File: src/rtl/spi_defs_pkg.sv
// Shared definitions for the SPI master: frame geometry, FSM encoding and
// the data-phase bit classifier used by both shift paths.
package spi_defs;

    localparam int FRAME_BITS = 16;
    localparam int ADDR_BITS  = 7;
    localparam int DATA_BITS  = 8;

    typedef enum logic [1:0] {
        ST_IDLE  = 2'd0,
        ST_SETUP = 2'd1,
        ST_SHIFT = 2'd2,
        ST_HOLD  = 2'd3
    } spi_state_t;

    // True while the frame is in its data half (bits 8..15).
    function automatic logic is_data_bit(input logic [4:0] bitcnt);
        return (bitcnt >= 5'(DATA_BITS)) && (bitcnt < 5'(FRAME_BITS));
    endfunction

endpackage

File: src/rtl/spi_master_ctrl_sclk_gen.sv
// SCLK generator: half-period counter, registered sclk and one-cycle
// rise/fall strobes that line up with the clk edge where sclk toggles.
module spi_sclk_gen
    import spi_defs::*;
#(
    parameter int CLKDIV = 4
) (
    input  logic clk,
    input  logic rst_n,
    input  logic en,
    output logic sclk,
    output logic rise,
    output logic fall
);

    logic [7:0] cnt_r;
    logic       sclk_r;
    logic       toggle_s;

    assign toggle_s = en && (cnt_r == 8'(CLKDIV - 1));
    assign rise     = toggle_s && !sclk_r;
    assign fall     = toggle_s && sclk_r;
    assign sclk     = sclk_r;

    // Half-period counter; sclk parks low whenever the generator is disabled.
    always_ff @(posedge clk) begin
        if (!rst_n) begin
            cnt_r  <= 8'd0;
            sclk_r <= 1'b0;
        end else if (!en) begin
            cnt_r  <= 8'd0;
            sclk_r <= 1'b0;
        end else if (toggle_s) begin
            cnt_r  <= 8'd0;
            sclk_r <= ~sclk_r;
        end else begin
            cnt_r  <= cnt_r + 8'd1;
        end
    end

endmodule

File: src/rtl/spi_master_ctrl.sv
// SPI mode-0 master: one 16-bit {rw, addr, data} frame per accepted start.
// Framing, shift registers and outputs live here; SCLK timing in spi_sclk_gen.
module spi_master_ctrl
    import spi_defs::*;
#(
    parameter int CLKDIV = 4
) (
    input  logic                 clk,
    input  logic                 rst_n,
    input  logic                 start,
    input  logic                 rw,
    input  logic [ADDR_BITS-1:0] addr,
    input  logic [DATA_BITS-1:0] wdata,
    input  logic                 miso,
    output logic                 busy,
    output logic                 done,
    output logic [DATA_BITS-1:0] rdata,
    output logic                 sclk,
    output logic                 cs_n,
    output logic                 mosi
);

    localparam logic [7:0] PHASE_LAST = 8'(CLKDIV - 1);

    spi_state_t            state_r, state_s;
    logic [FRAME_BITS-1:0] tx_r, tx_s;
    logic [DATA_BITS-1:0]  rx_r, rx_s;
    logic [DATA_BITS-1:0]  rdata_r, rdata_s;
    logic [4:0]            bitcnt_r, bitcnt_s;
    logic [7:0]            phase_r, phase_s;
    logic                  rw_r, rw_s;
    logic                  busy_r, done_r, cs_n_r, mosi_r;
    logic                  done_s, mosi_s;
    logic                  shift_en_s, sclk_s, rise_s, fall_s;

    assign shift_en_s = (state_r == ST_SHIFT);

    spi_sclk_gen #(.CLKDIV(CLKDIV)) u_sclk_gen (
        .clk  (clk),
        .rst_n(rst_n),
        .en   (shift_en_s),
        .sclk (sclk_s),
        .rise (rise_s),
        .fall (fall_s)
    );

    // Next-state, datapath and next-output decode.
    always_comb begin
        state_s  = state_r;
        tx_s     = tx_r;
        rx_s     = rx_r;
        rdata_s  = rdata_r;
        bitcnt_s = bitcnt_r;
        phase_s  = 8'd0;
        rw_s     = rw_r;
        done_s   = 1'b0;
        case (state_r)
            ST_IDLE: begin
                if (start) begin
                    tx_s     = {rw, addr, wdata};
                    rw_s     = rw;
                    rx_s     = {DATA_BITS{1'b0}};
                    bitcnt_s = 5'd0;
                    state_s  = ST_SETUP;
                end else begin
                    state_s  = ST_IDLE;
                end
            end
            ST_SETUP: begin
                if (phase_r == PHASE_LAST) begin
                    state_s = ST_SHIFT;
                end else begin
                    phase_s = phase_r + 8'd1;
                end
            end
            ST_SHIFT: begin
                if (rise_s && rw_r && is_data_bit(bitcnt_r)) begin
                    rx_s = {rx_r[DATA_BITS-2:0], miso};
                end else begin
                    rx_s = rx_r;
                end
                if (fall_s) begin
                    tx_s     = {tx_r[FRAME_BITS-2:0], 1'b0};
                    bitcnt_s = bitcnt_r + 5'd1;
                    state_s  = (bitcnt_r == 5'(FRAME_BITS - 1)) ? ST_HOLD : ST_SHIFT;
                end else begin
                    state_s  = ST_SHIFT;
                end
            end
            ST_HOLD: begin
                if (phase_r == PHASE_LAST) begin
                    state_s = ST_IDLE;
                    done_s  = 1'b1;
                    rdata_s = rw_r ? rx_r : rdata_r;
                end else begin
                    phase_s = phase_r + 8'd1;
                end
            end
            default: begin
                state_s = ST_IDLE;
            end
        endcase
        // Read frames drive zeros through the data half regardless of wdata.
        mosi_s = ((state_s == ST_SETUP) || (state_s == ST_SHIFT)) && tx_s[FRAME_BITS-1]
                 && !(rw_s && is_data_bit(bitcnt_s));
    end

    // State, datapath and registered output update.
    always_ff @(posedge clk) begin
        if (!rst_n) begin
            state_r  <= ST_IDLE;
            tx_r     <= {FRAME_BITS{1'b0}};
            rx_r     <= {DATA_BITS{1'b0}};
            rdata_r  <= {DATA_BITS{1'b0}};
            bitcnt_r <= 5'd0;
            phase_r  <= 8'd0;
            rw_r     <= 1'b0;
            busy_r   <= 1'b0;
            done_r   <= 1'b0;
            cs_n_r   <= 1'b1;
            mosi_r   <= 1'b0;
        end else begin
            state_r  <= state_s;
            tx_r     <= tx_s;
            rx_r     <= rx_s;
            rdata_r  <= rdata_s;
            bitcnt_r <= bitcnt_s;
            phase_r  <= phase_s;
            rw_r     <= rw_s;
            busy_r   <= (state_s != ST_IDLE);
            done_r   <= done_s;
            cs_n_r   <= (state_s == ST_IDLE);
            mosi_r   <= mosi_s;
        end
    end

    assign busy  = busy_r;
    assign done  = done_r;
    assign rdata = rdata_r;
    assign sclk  = sclk_s;
    assign cs_n  = cs_n_r;
    assign mosi  = mosi_r;

endmodule

File: config.mk
export PLATFORM = ihp-sg13g2
export DESIGN_NAME = spi_master_ctrl
export DESIGN_NICKNAME = d
export VERILOG_FILES = /design/src/rtl/spi_defs_pkg.sv /design/src/rtl/spi_master_ctrl_sclk_gen.sv /design/src/rtl/spi_master_ctrl.sv
export SDC_FILE = /design/constraint.sdc
export NUM_CORES = 1
export LEC_CHECK = 0
export ABC_AREA = 0
export BUFFER_PORTS_ARGS = -buffer_cell sg13g2_buf_2
export CAP_MARGIN = 20
export CORE_MARGIN = 22
export CORE_UTILIZATION = 52
export CTS_CLUSTER_SIZE = 8
export DETAILED_ROUTE_END_ITERATION = 16
export HOLD_SLACK_MARGIN = 0.12
export PLACE_DENSITY_LB_ADDON = 0.25
export SYNTH_ARGS = -nofsm -noshare
export SYNTH_HDL_FRONTEND = slang
export SYNTH_SLANG_ARGS = --single-unit
File: constraint.sdc
create_clock -name clk -period 1.1 [get_ports clk]
set_input_delay 0.11 -clock clk [delete_from_list [all_inputs] [get_ports clk]]
set_output_delay 0.11 -clock clk [all_outputs]
set_load 0.01 [all_outputs]
======== Word-level counts from Yosys, hierarchy flattened ========
Cells that the tools add are included.
storage, ports and cells
  flip-flop bits (word level) ............. 61
  latch bits .............................. 0
  memory bits (writable) .................. 0
  ROM bits ................................ 0
  bits of input ports ..................... 20
  output and inout port bits .............. 13
  logic and storage cells ................. 79
  memories kept ........................... 0
cells by class
  add/sub/neg operators ................... 3
  multipliers ............................. 0
  divide/modulo/power cells ............... 0
  order comparisons ....................... 4
  equal/unequal tests ..................... 11
  shifts and indexed selects .............. 0
  multiplexer cells ....................... 18
  bitwise operators ....................... 4
  reduce and logical (&&, ||, !) cells .... 25
operators with widths
  cell                   number
  $mux W16               2
  $pmux W16 S2           1
  $add A8 B1 Y8 const B  2
  $eq A8 B2 Y1 const B   2
  $mux W8                2
  $pmux W8 S2            1
  $ge A5 B4 Y1 const B   2
  $logic_and A1 B1 Y1    10
  $lt A5 B5 Y1 const B   2
  $mux W5                2
  $pmux W5 S2            1
  $reduce_and A3 Y1      3
  $pmux W2 S4            1
  $eq A2 B2 Y1 const B   3
  $mux W1                6
  $ne A2 B2 Y1 const B   3
  $reduce_or A3 Y1       2
  $add A5 B1 Y5 const B  1
  $eq A5 B4 Y1 const B   1
  $eq A2 B1 Y1 const B   2
  $logic_not A2 Y1       2
  $mux W2                2
  $not A1 Y1             4
  $reduce_and A2 Y1      2
  other kinds (4)        6

======== Depth between registers and ports, before layout ========
Gate-level depths: netlist of run 1.
  word-level depth ........................ 10
  gate-level depth with buffers ........... 7
  mapped depth without buffers ............ 5

======== Cells and area by module ========
From an unflattened synthesis of run 1, not the netlist that was laid out.
unflattened totals
  cells, all modules ...................... 294
  area, all modules ....................... 5,266.5 um2
modules (own cells, without submodules)
  module           instances  cells an instance  area each (um2)  sequential area each (um2)
  spi_master_ctrl  1          248                4,426.5          2,547.4
  spi_sclk_gen     1          46                 840.1            440.9

======== Least setup slack after synthesis of run 1 ========
OpenSTA, ideal clock, no wires.
  path type ............................... register -> register
  start point ............................. register u_sclk_gen.cnt_r[2]
  end point ............................... register mosi_r, in the netlist mosi
  arrival time ............................ 1.054 ns
  required time ........................... 0.965 ns
  setup slack ............................. -0.089 ns
  cell stages (with the launch flop) ...... 6
  path buffers ............................ 0
  clock period less this slack ............ 1.189 ns
  path through ............................ dfrbpq_1 -> or4_1 -> or3_1 -> or4_1 -> and3_1 -> nor4_2
between the ends
  word-level cells in the longest chain between the ends .. 10
ends and longest elaborated chain
  item                                                 line                            RTL
  start, declared                                      spi_master_ctrl_sclk_gen.sv:16  logic [7:0] cnt_r;
  start signal, assigned                               spi_master_ctrl_sclk_gen.sv:37  cnt_r <= cnt_r + 8'd1;
  $eq A8 B2 Y1 *                                       spi_master_ctrl_sclk_gen.sv:20  assign toggle_s = en && (cnt_r == 8'(CLKDIV - 1));
  $logic_and A1 B1 Y1 *                                spi_master_ctrl_sclk_gen.sv:20
  $logic_and A1 B1 Y1 *                                spi_master_ctrl_sclk_gen.sv:22  assign fall = toggle_s && sclk_r;
  $mux W5                                              spi_master_ctrl.sv:82           if (fall_s) begin
  $pmux W5 S2                                          spi_master_ctrl.sv:57           case (state_r)
  $ge A5 B4 Y1 / $lt A5 B5 Y1 (equally long branches)  spi_defs_pkg.sv:18              return (bitcnt >= 5'(DATA_BITS)) && (bitcnt < 5'(FRAME_BITS));
  $logic_and A1 B1 Y1                                  spi_defs_pkg.sv:18
  $logic_and A1 B1 Y1                                  spi_master_ctrl.sv:105          && !(rw_s && is_data_bit(bitcnt_s));
  $logic_not A1 Y1                                     spi_master_ctrl.sv:105
  $logic_and A1 B1 Y1 *                                spi_master_ctrl.sv:105
  end signal, assigned                                 spi_master_ctrl.sv:133          mosi_r <= mosi_s;
  end, declared                                        spi_master_ctrl.sv:32           logic busy_r, done_r, cs_n_r, mosi_r;
Mark *: on every way between the ends. The rest lies on a longest branch, timed or not. The select of a mux whose other input is x is not followed.
A chain may end at the register's enable or synchronous reset.

======== Final worst setup path of run 1 ========
  start point ............................. register u_sclk_gen.cnt_r[3]
  end point ............................... register mosi_r, in the netlist mosi
Same word-level chain as after synthesis.

==> impl_summary.txt, run 1 <==
----------------------------------------------------
[Global route]
  Number of global-route vias before repair ... 2,531
  Congestion Overflow GR ... 0
  Global-route wire length before repair ... 15,600 um
  Initial antenna violation count ... 0
  Largest net degree at the start of global routing ... 17
  Overall Global Routing Usage ... 6.93%

[Logic synthesis]
  Top cell types by occurrence after synthesis ... dfrbpq_1, and2_1, nor2_1
  Most repeated cell in the gate-level netlist after synthesis ... dfrbpq_1
  Prevailing post-synth register cell ... dfrbpq_1
  Per-instance average area after synthesis ... 18.8 sq um
  Yosys top cell by area ... dfrbpq_1
  Synthesis-stage register bit count ... 61
  Number of distinct library cells after synthesis ... 29
  Dominant cells by area after synthesis ... dfrbpq_1, mux2_1, and2_1, a21oi_1, nor2_1
  Portion of the post-synthesis area used by sequential elements ... 57.9%
  Mapped cell area ... 5170 sq um
  Warning count from the yosys run ... 1
  Yosys top cell area share ... 57.9%
  Post-synthesis instance total ... 275

[Worst hold path]
  Hold WC Path Type ... reg2reg
  Worst hold start ... tx_r[10]$_SDFFE_PN0P_

[Worst setup path]
  Peak fanout along the critical path ... 3
  Required time reported for the critical path endpoint ... 1.31 ns
  Launch point of the critical path ... u_sclk_gen.cnt_r[3]$_SDFF_PP0_
  Launch point of the worst reg-to-reg path ... u_sclk_gen.cnt_r[3]$_SDFF_PP0_
  Setup CP Type ... reg2reg
  Type of element capturing the critical path ... flip-flop
  Worst Setup Start Kind ... flip-flop
  Critical path data arrival time ... 1.44 ns

[Die]
  Placement row count ... 26
  Boundary pin count ... 33
  Chip Width ... 144 um
  Die extent in y ... 144 um
  Core outline area ... 9770 sq um
  Initial standard-cell utilization of the core ... 52.9%
  Taps Inserted ... 0
  Die ar. ... 20,600 sq um

[Clocking]
  Clk root buf ... buf_4
  Number of clock sinks seen by CTS ... 61
  Clock insertion delay at the later pin of the skew report ... 0.33 ns
  CTS clock-pin slew for the worst setup and hold paths ... 0.03 ns
  Clock buffer count from CTS ... 17
  Clock tree from TritonCTS ... done
  Maximum level of the CTS H-tree ... 4
  CTS Buffer Depth ... 2

[Layout]
  Final nets ... 480
  Share of cells above drive strength 1 ... 25.7%
  Growth of design area from synthesis to finish ... 44.3%
  Number of diodes ... 0
  Final instance count without filler cells ... 471
  Filler cells ... 405
  Share of the core filled with cells in the final layout ... 76.3%

[Placement]
  Cell count after placement ... 407
  Setup slack after placement ... -0.128 ns
  Port Buffer Count ... 32
  HPWL Detailed ... 6480 um
  Routability congestion estimate from global placement ... 0.486

[STA]
  Slew Limit Headroom ... 87.9%
  Worst setup skew after layout ... 0.00562 ns
  Number of max-slew violations in the final report ... 0
  Worst slack on hold paths ... 0.298 ns
  Highest Clock Rate ... 0.810 GHz
  Max-fanout violation count ... 1
  Final worst path period share ... 112%
  Final hold viol count ... 0
  Setup violators final ... 39
  Least-Margin Pin Slew ... 0.302 ns
  Final worst-path setup slack ... -0.134 ns
  Sum Neg Setup Slack ... -1.64 ns
  Setup repair after global routing missed its margin ... yes
  Min Tclk post-route ... 1.23 ns

[Detailed routing]
  First-pass DRT Iterations ... 4
  Via count ... 2,454
  Total Metal3 wirelength after detailed routing ... 3580 um
  Post-detailed-route via-to-cell ratio ... 5.21
  DRC viols ... 0
  Total wire length ... 9790 um
  Final ANT Viol Nets ... 0
  Wire length on Metal2 ... 5800 um
  DR iter-0 viols ... 138
  Highest signal layer in the routed design ... Metal4
  Routed wirelength normalized by instance count ... 20.8 um
  Metal4 wirelength from detailed routing ... 414 um

[Power]
  Static power due to leakage ... 201 nW
  Max IR drop VDD ... 10.1 mV
  Power density cells ... 699 nW/um^2

[Run status]
  Result of the run ... finished with violations
  Violations in the final reports ... max-fanout violations, negative setup slack

[Flow run]
  Maxcap violations ... 0

----------------------------------------------------
==> state kept, by name, indices dropped and copies added, names as in the netlist <==
name	count
rdata	8
busy	1
tx_r	16
rx_r	8
bitcnt_r	5
u_sclk_gen.cnt_r	8
u_sclk_gen.sclk	1
cs_n	1
phase_r	8
mosi	1
rw_r	1
done	1
state_r	2
==> area by class of cell <==
type	instances	area (sq um)	area share (%)
clock buffer	27	464	6.23
tie	61	443	5.94
timing repair buffer	119	1300	17.4
sequential	61	3000	40.2
clock inverter	3	16.3	0.219
inverter	7	38.1	0.511
multi-input combinational	193	2200	29.5
==> logic make-up after synthesis <==
| kind of cell | count (synthesis) | synth area share (%) |
|---|---|---|
| buffers and inverters | 20 | 2.85 |
| AND/OR/NAND/NOR | 117 | 20.5 |
| XOR/XNOR | 19 | 5.34 |
| other | 1 | 0.141 |
| multiplexers | 16 | 5.62 |
| AO/OA/AOI/OAI | 41 | 7.72 |
| flip-flops | 61 | 57.9 |
==> routing by layer <==
metal / global-route usage, % / vias up
Metal5: 0 / -
Metal4: 0.0697 / 0
Metal3: 9.27 / 62
Metal2: 19.7 / 1086
Metal1: - / 1306
==> per-stage QoR <==
stage | power, mW | instance area, sq um
floorplan | 3.22 | 5630
finish | 5.21 | 7460
detailed placement | 3.30 | 6270
global placement | 3.29 | 6270
CTS | 5.22 | 7300
global route | 5.39 | 7460
==> worst paths after layout <==
check	slack [ns]	end	depth (start not counted)
hold reg to reg	0.30	tx_r[10]$_SDFFE_PN0P_	2
setup / recovery	-0.13	mosi$_SDFF_PN0_	6
hold / removal	0.30	tx_r[10]$_SDFFE_PN0P_	2
setup reg to reg	-0.13	mosi$_SDFF_PN0_	6
==> timing repair <==
item | in CTS | in global routing
resized for setup | 34 | 28
setup buffers | 15 | 4
hold endpoints to repair | 39 | 0
endpoints found under the setup margin | 34 | 44
gates cloned | 0 | 0
pin swaps | 34 | 30
hold buffers | 19 | 0
==> critical path: stages, from the launching register on <==
cell and delay [ns]:
dfrbpq_2 0.19, or4_1 0.23, or3_1 0.15, or4_1 0.23, buf_2 0.10, a21oi_1 0.13
nor4_2 0.08
==> power breakdown <==
group | internal (mW) | switching, mW
logic | 0.140 | 0.147
clock network | 1.20 | 0.642
registers | 3.06 | 0.0206
==> layout by cell type (no fill, tap or decap), types with 10 or more instances in the layout <==
master,Yosys,layout
nand3_1,10,10
buf_1,8,55
a21oi_2,0,16
dfrbpq_1,61,55
buf_2,4,44
dlygate4sd3_1,0,19
nor2_1,27,24
buf_8,0,27
xnor2_1,10,10
and2_1,28,27
tiehi,1,61
nand2_2,0,15
a22oi_1,15,15
mux2_1,16,16
inv_1,7,10
No activity file was read; power rests on OpenSTA's default activity.
==> run 2, diff against run 1 <==
--- a/config.mk
+++ b/config.mk
@@ -14,6 +14,7 @@
 export DETAILED_ROUTE_END_ITERATION = 16
 export HOLD_SLACK_MARGIN = 0.12
 export PLACE_DENSITY_LB_ADDON = 0.25
+export RECOVER_POWER = 25
 export SYNTH_ARGS = -nofsm -noshare
 export SYNTH_HDL_FRONTEND = slang
 export SYNTH_SLANG_ARGS = --single-unit
==> impl_summary.txt, run 2 (same netlist as run 1, synthesis figures left out) <==
----------------------------------------------------
[Detailed routing]
  DR iter-0 viols ... 121 (-12%)
  Routed wirelength normalized by instance count ... 20.8 um (about the same)
  First-pass DRT Iterations ... 4 (unchanged)
  Wire length on Metal2 ... 5810 um (+0.19%)
  Total wire length ... 9790 um (about the same)
  Post-detailed-route via-to-cell ratio ... 5.21 (about the same)
  Metal4 wirelength from detailed routing ... 414 um (unchanged)
  Final ANT Viol Nets ... 0 (unchanged)
  Total Metal3 wirelength after detailed routing ... 3570 um (-0.22%)
  DRC viols ... 0 (unchanged)
  Via count ... 2,452 (-0.081%)
  Highest signal layer in the routed design ... Metal4

[Worst setup path]
  Type of element capturing the critical path ... flip-flop
  Worst flop-to-flop path endpoint ... mosi$_SDFF_PN0_
  Critical path data arrival time ... 1.44 ns (about the same)
  Required time reported for the critical path endpoint ... 1.31 ns (about the same)
  Launch point of the worst reg-to-reg path ... u_sclk_gen.cnt_r[3]$_SDFF_PP0_
  Worst Setup Start Kind ... flip-flop
  Setup CP Type ... reg2reg
  Slack of the worst reg-to-reg path ... -0.13 ns (about the same)
  FF-to-FF path depth ... 6 (unchanged)
  Peak fanout along the critical path ... 3 (unchanged)

[Die]
  Core outline area ... 9770 sq um (unchanged)
  Die ar. ... 20,600 sq um (unchanged)
  Placement row count ... 26 (unchanged)
  Initial standard-cell utilization of the core ... 52.9% (unchanged)
  Chip Width ... 144 um (unchanged)
  Boundary pin count ... 33 (unchanged)
  Taps Inserted ... 0 (unchanged)
  Die extent in y ... 144 um (unchanged)

[Clocking]
  Clock insertion delay at the later pin of the skew report ... 0.33 ns (about the same)
  Number of clock sinks seen by CTS ... 61 (unchanged)
  Maximum level of the CTS H-tree ... 4 (unchanged)
  Clk root buf ... buf_4
  CTS clock-pin slew for the worst setup and hold paths ... 0.03 ns (about the same)
  Clock buffer count from CTS ... 17 (unchanged)
  Clock tree from TritonCTS ... done
  CTS Buffer Depth ... 2 (unchanged)

[Layout]
  Share of the core filled with cells in the final layout ... 76.2% (-0.15 points)
  Most used cells in the layout excluding fill and tap cells ... tiehi, buf_1, dfrbpq_1
  Number of diodes ... 0 (unchanged)
  Final nets ... 480 (unchanged)
  Reg with most FFs ... tx_r
  Share of cells above drive strength 1 ... 24.2% (-1.5 points)
  Largest register FFs ... 16 (unchanged)
  Growth of design area from synthesis to finish ... 44.0%

[Worst hold path]
  Hold WC Path Type ... reg2reg
  Worst hold endpoint ... tx_r[10]$_SDFFE_PN0P_
  Worst hold start ... tx_r[10]$_SDFFE_PN0P_
  Hold Path Stages ... 2 (unchanged)

[STA]
  Max-fanout violation count ... 1 (unchanged)
  Setup repair after global routing missed its margin ... yes
  Setup violators final ... 39 (unchanged)
  Worst setup skew after layout ... 0.00562 ns (+0.00000683 ns)
  Final worst path period share ... 112% (-0.20 points)
  Highest Clock Rate ... 0.812 GHz (+0.18%)
  Final hold viol count ... 0 (unchanged)
  Slew Limit Headroom ... 87.9% (about the same)
  Final worst-path setup slack ... -0.132 ns (+0.00224 ns)
  Least-Margin Pin Slew ... 0.302 ns (-0.0000172 ns)
  Number of max-slew violations in the final report ... 0 (unchanged)
  Min Tclk post-route ... 1.23 ns (-0.00224 ns)

[Power]
  Power density cells ... 700 nW/um^2 (+0.17%)
  Total power of the final layout ... 5.21 mW (about the same)
  Max IR drop VDD ... 10.1 mV (about the same)
  Static power due to leakage ... 201 nW (about the same)

[Placement]
  Port Buffer Count ... 32 (unchanged)
  Routability congestion estimate from global placement ... 0.486 (unchanged)
  HPWL Detailed ... 6480 um (unchanged)

[Global route]
  Congestion Overflow GR ... 0 (unchanged)
  Largest net degree at the start of global routing ... 17 (unchanged)
  Global-route wire length before repair ... 15,600 um (unchanged)
  Overall Global Routing Usage ... 6.93% (unchanged)
  Initial antenna violation count ... 0 (unchanged)
  Number of global-route vias before repair ... 2,531 (unchanged)

[Run status]
  Result of the run ... finished with violations
  Violations in the final reports ... max-fanout violations, negative setup slack

[Flow run]
  Maxcap violations ... 0 (unchanged)

----------------------------------------------------
run 2: where the power goes:
| group | switching, mW | internal, mW | total (mW) |
|---|---|---|---|
| clock network | 0.642 | 1.20 | 1.85 |
| logic | 0.147 | 0.138 | 0.285 |
| registers | 0.0203 | 3.06 | 3.08 |
run 2: routing by layer:
layer | up-vias | global-route usage [%]
Metal5 | - | 0
Metal4 | 0 | 0.0697
Metal3 | 62 | 9.27
Metal2 | 1084 | 19.7
Metal1 | 1306 | -
run 2: what timing repair did:
item,in CTS,in global routing
pin swaps,34,30
hold buffers,19,0
endpoints found under the hold margin,39,0
resized for setup,34,28
setup endpoints to repair,34,44
setup buffers,15,4
run 2: how the worst max path moves through the flow:
stage                                              start                   end  slack [ns]  depth (start not counted)
after floorplan                    state_r[1]$_SDFF_PN0_  rx_r[0]$_SDFFE_PN0P_       -0.05                          6
after global placement    u_sclk_gen.cnt_r[6]$_SDFF_PP0_       mosi$_SDFF_PN0_       -0.04                          6
after detailed placement  u_sclk_gen.cnt_r[6]$_SDFF_PP0_       mosi$_SDFF_PN0_       -0.13                          6
after CTS                 u_sclk_gen.cnt_r[3]$_SDFF_PP0_       mosi$_SDFF_PN0_       -0.09                          6
after global routing               phase_r[4]$_SDFF_PP0_       cs_n$_SDFF_PN1_       -0.22                          7
final                     u_sclk_gen.cnt_r[3]$_SDFF_PP0_       mosi$_SDFF_PN0_       -0.13                          6
run 2: area by class of cell:
cell class / count / area (sq um)
fill: 409 / 2320
sequential: 61 / 3000
clock inverter: 3 / 16.3
multi-input combinational: 193 / 2200
tie: 61 / 443
inverter: 7 / 38.1
timing repair buffer: 119 / 1280
clock buffer: 27 / 464
run 2: critical path: stages (launching register included):
cell and delay [ns]:
dfrbpq_2 0.19, or4_1 0.23, or3_1 0.15, or4_1 0.23, buf_2 0.10, a21oi_1 0.13, nor4_2 0.08
run 2: per-stage QoR:
step	hold slack [ns]	setup slack (ns)	area [sq um]	instances	setup TNS, ns
2_1_floorplan	0.216	-0.0532	5630	335	-0.461
3_3_place_gp	0.288	-0.0415	6270	407	-0.146
3_5_place_dp	0.295	-0.128	6270	407	-0.820
4_1_cts	0.299	-0.0878	7300	470	-1.18
5_1_grt	0.316	-0.223	7440	471	-4.26
6_report	0.298	-0.132	7440	471	-1.63
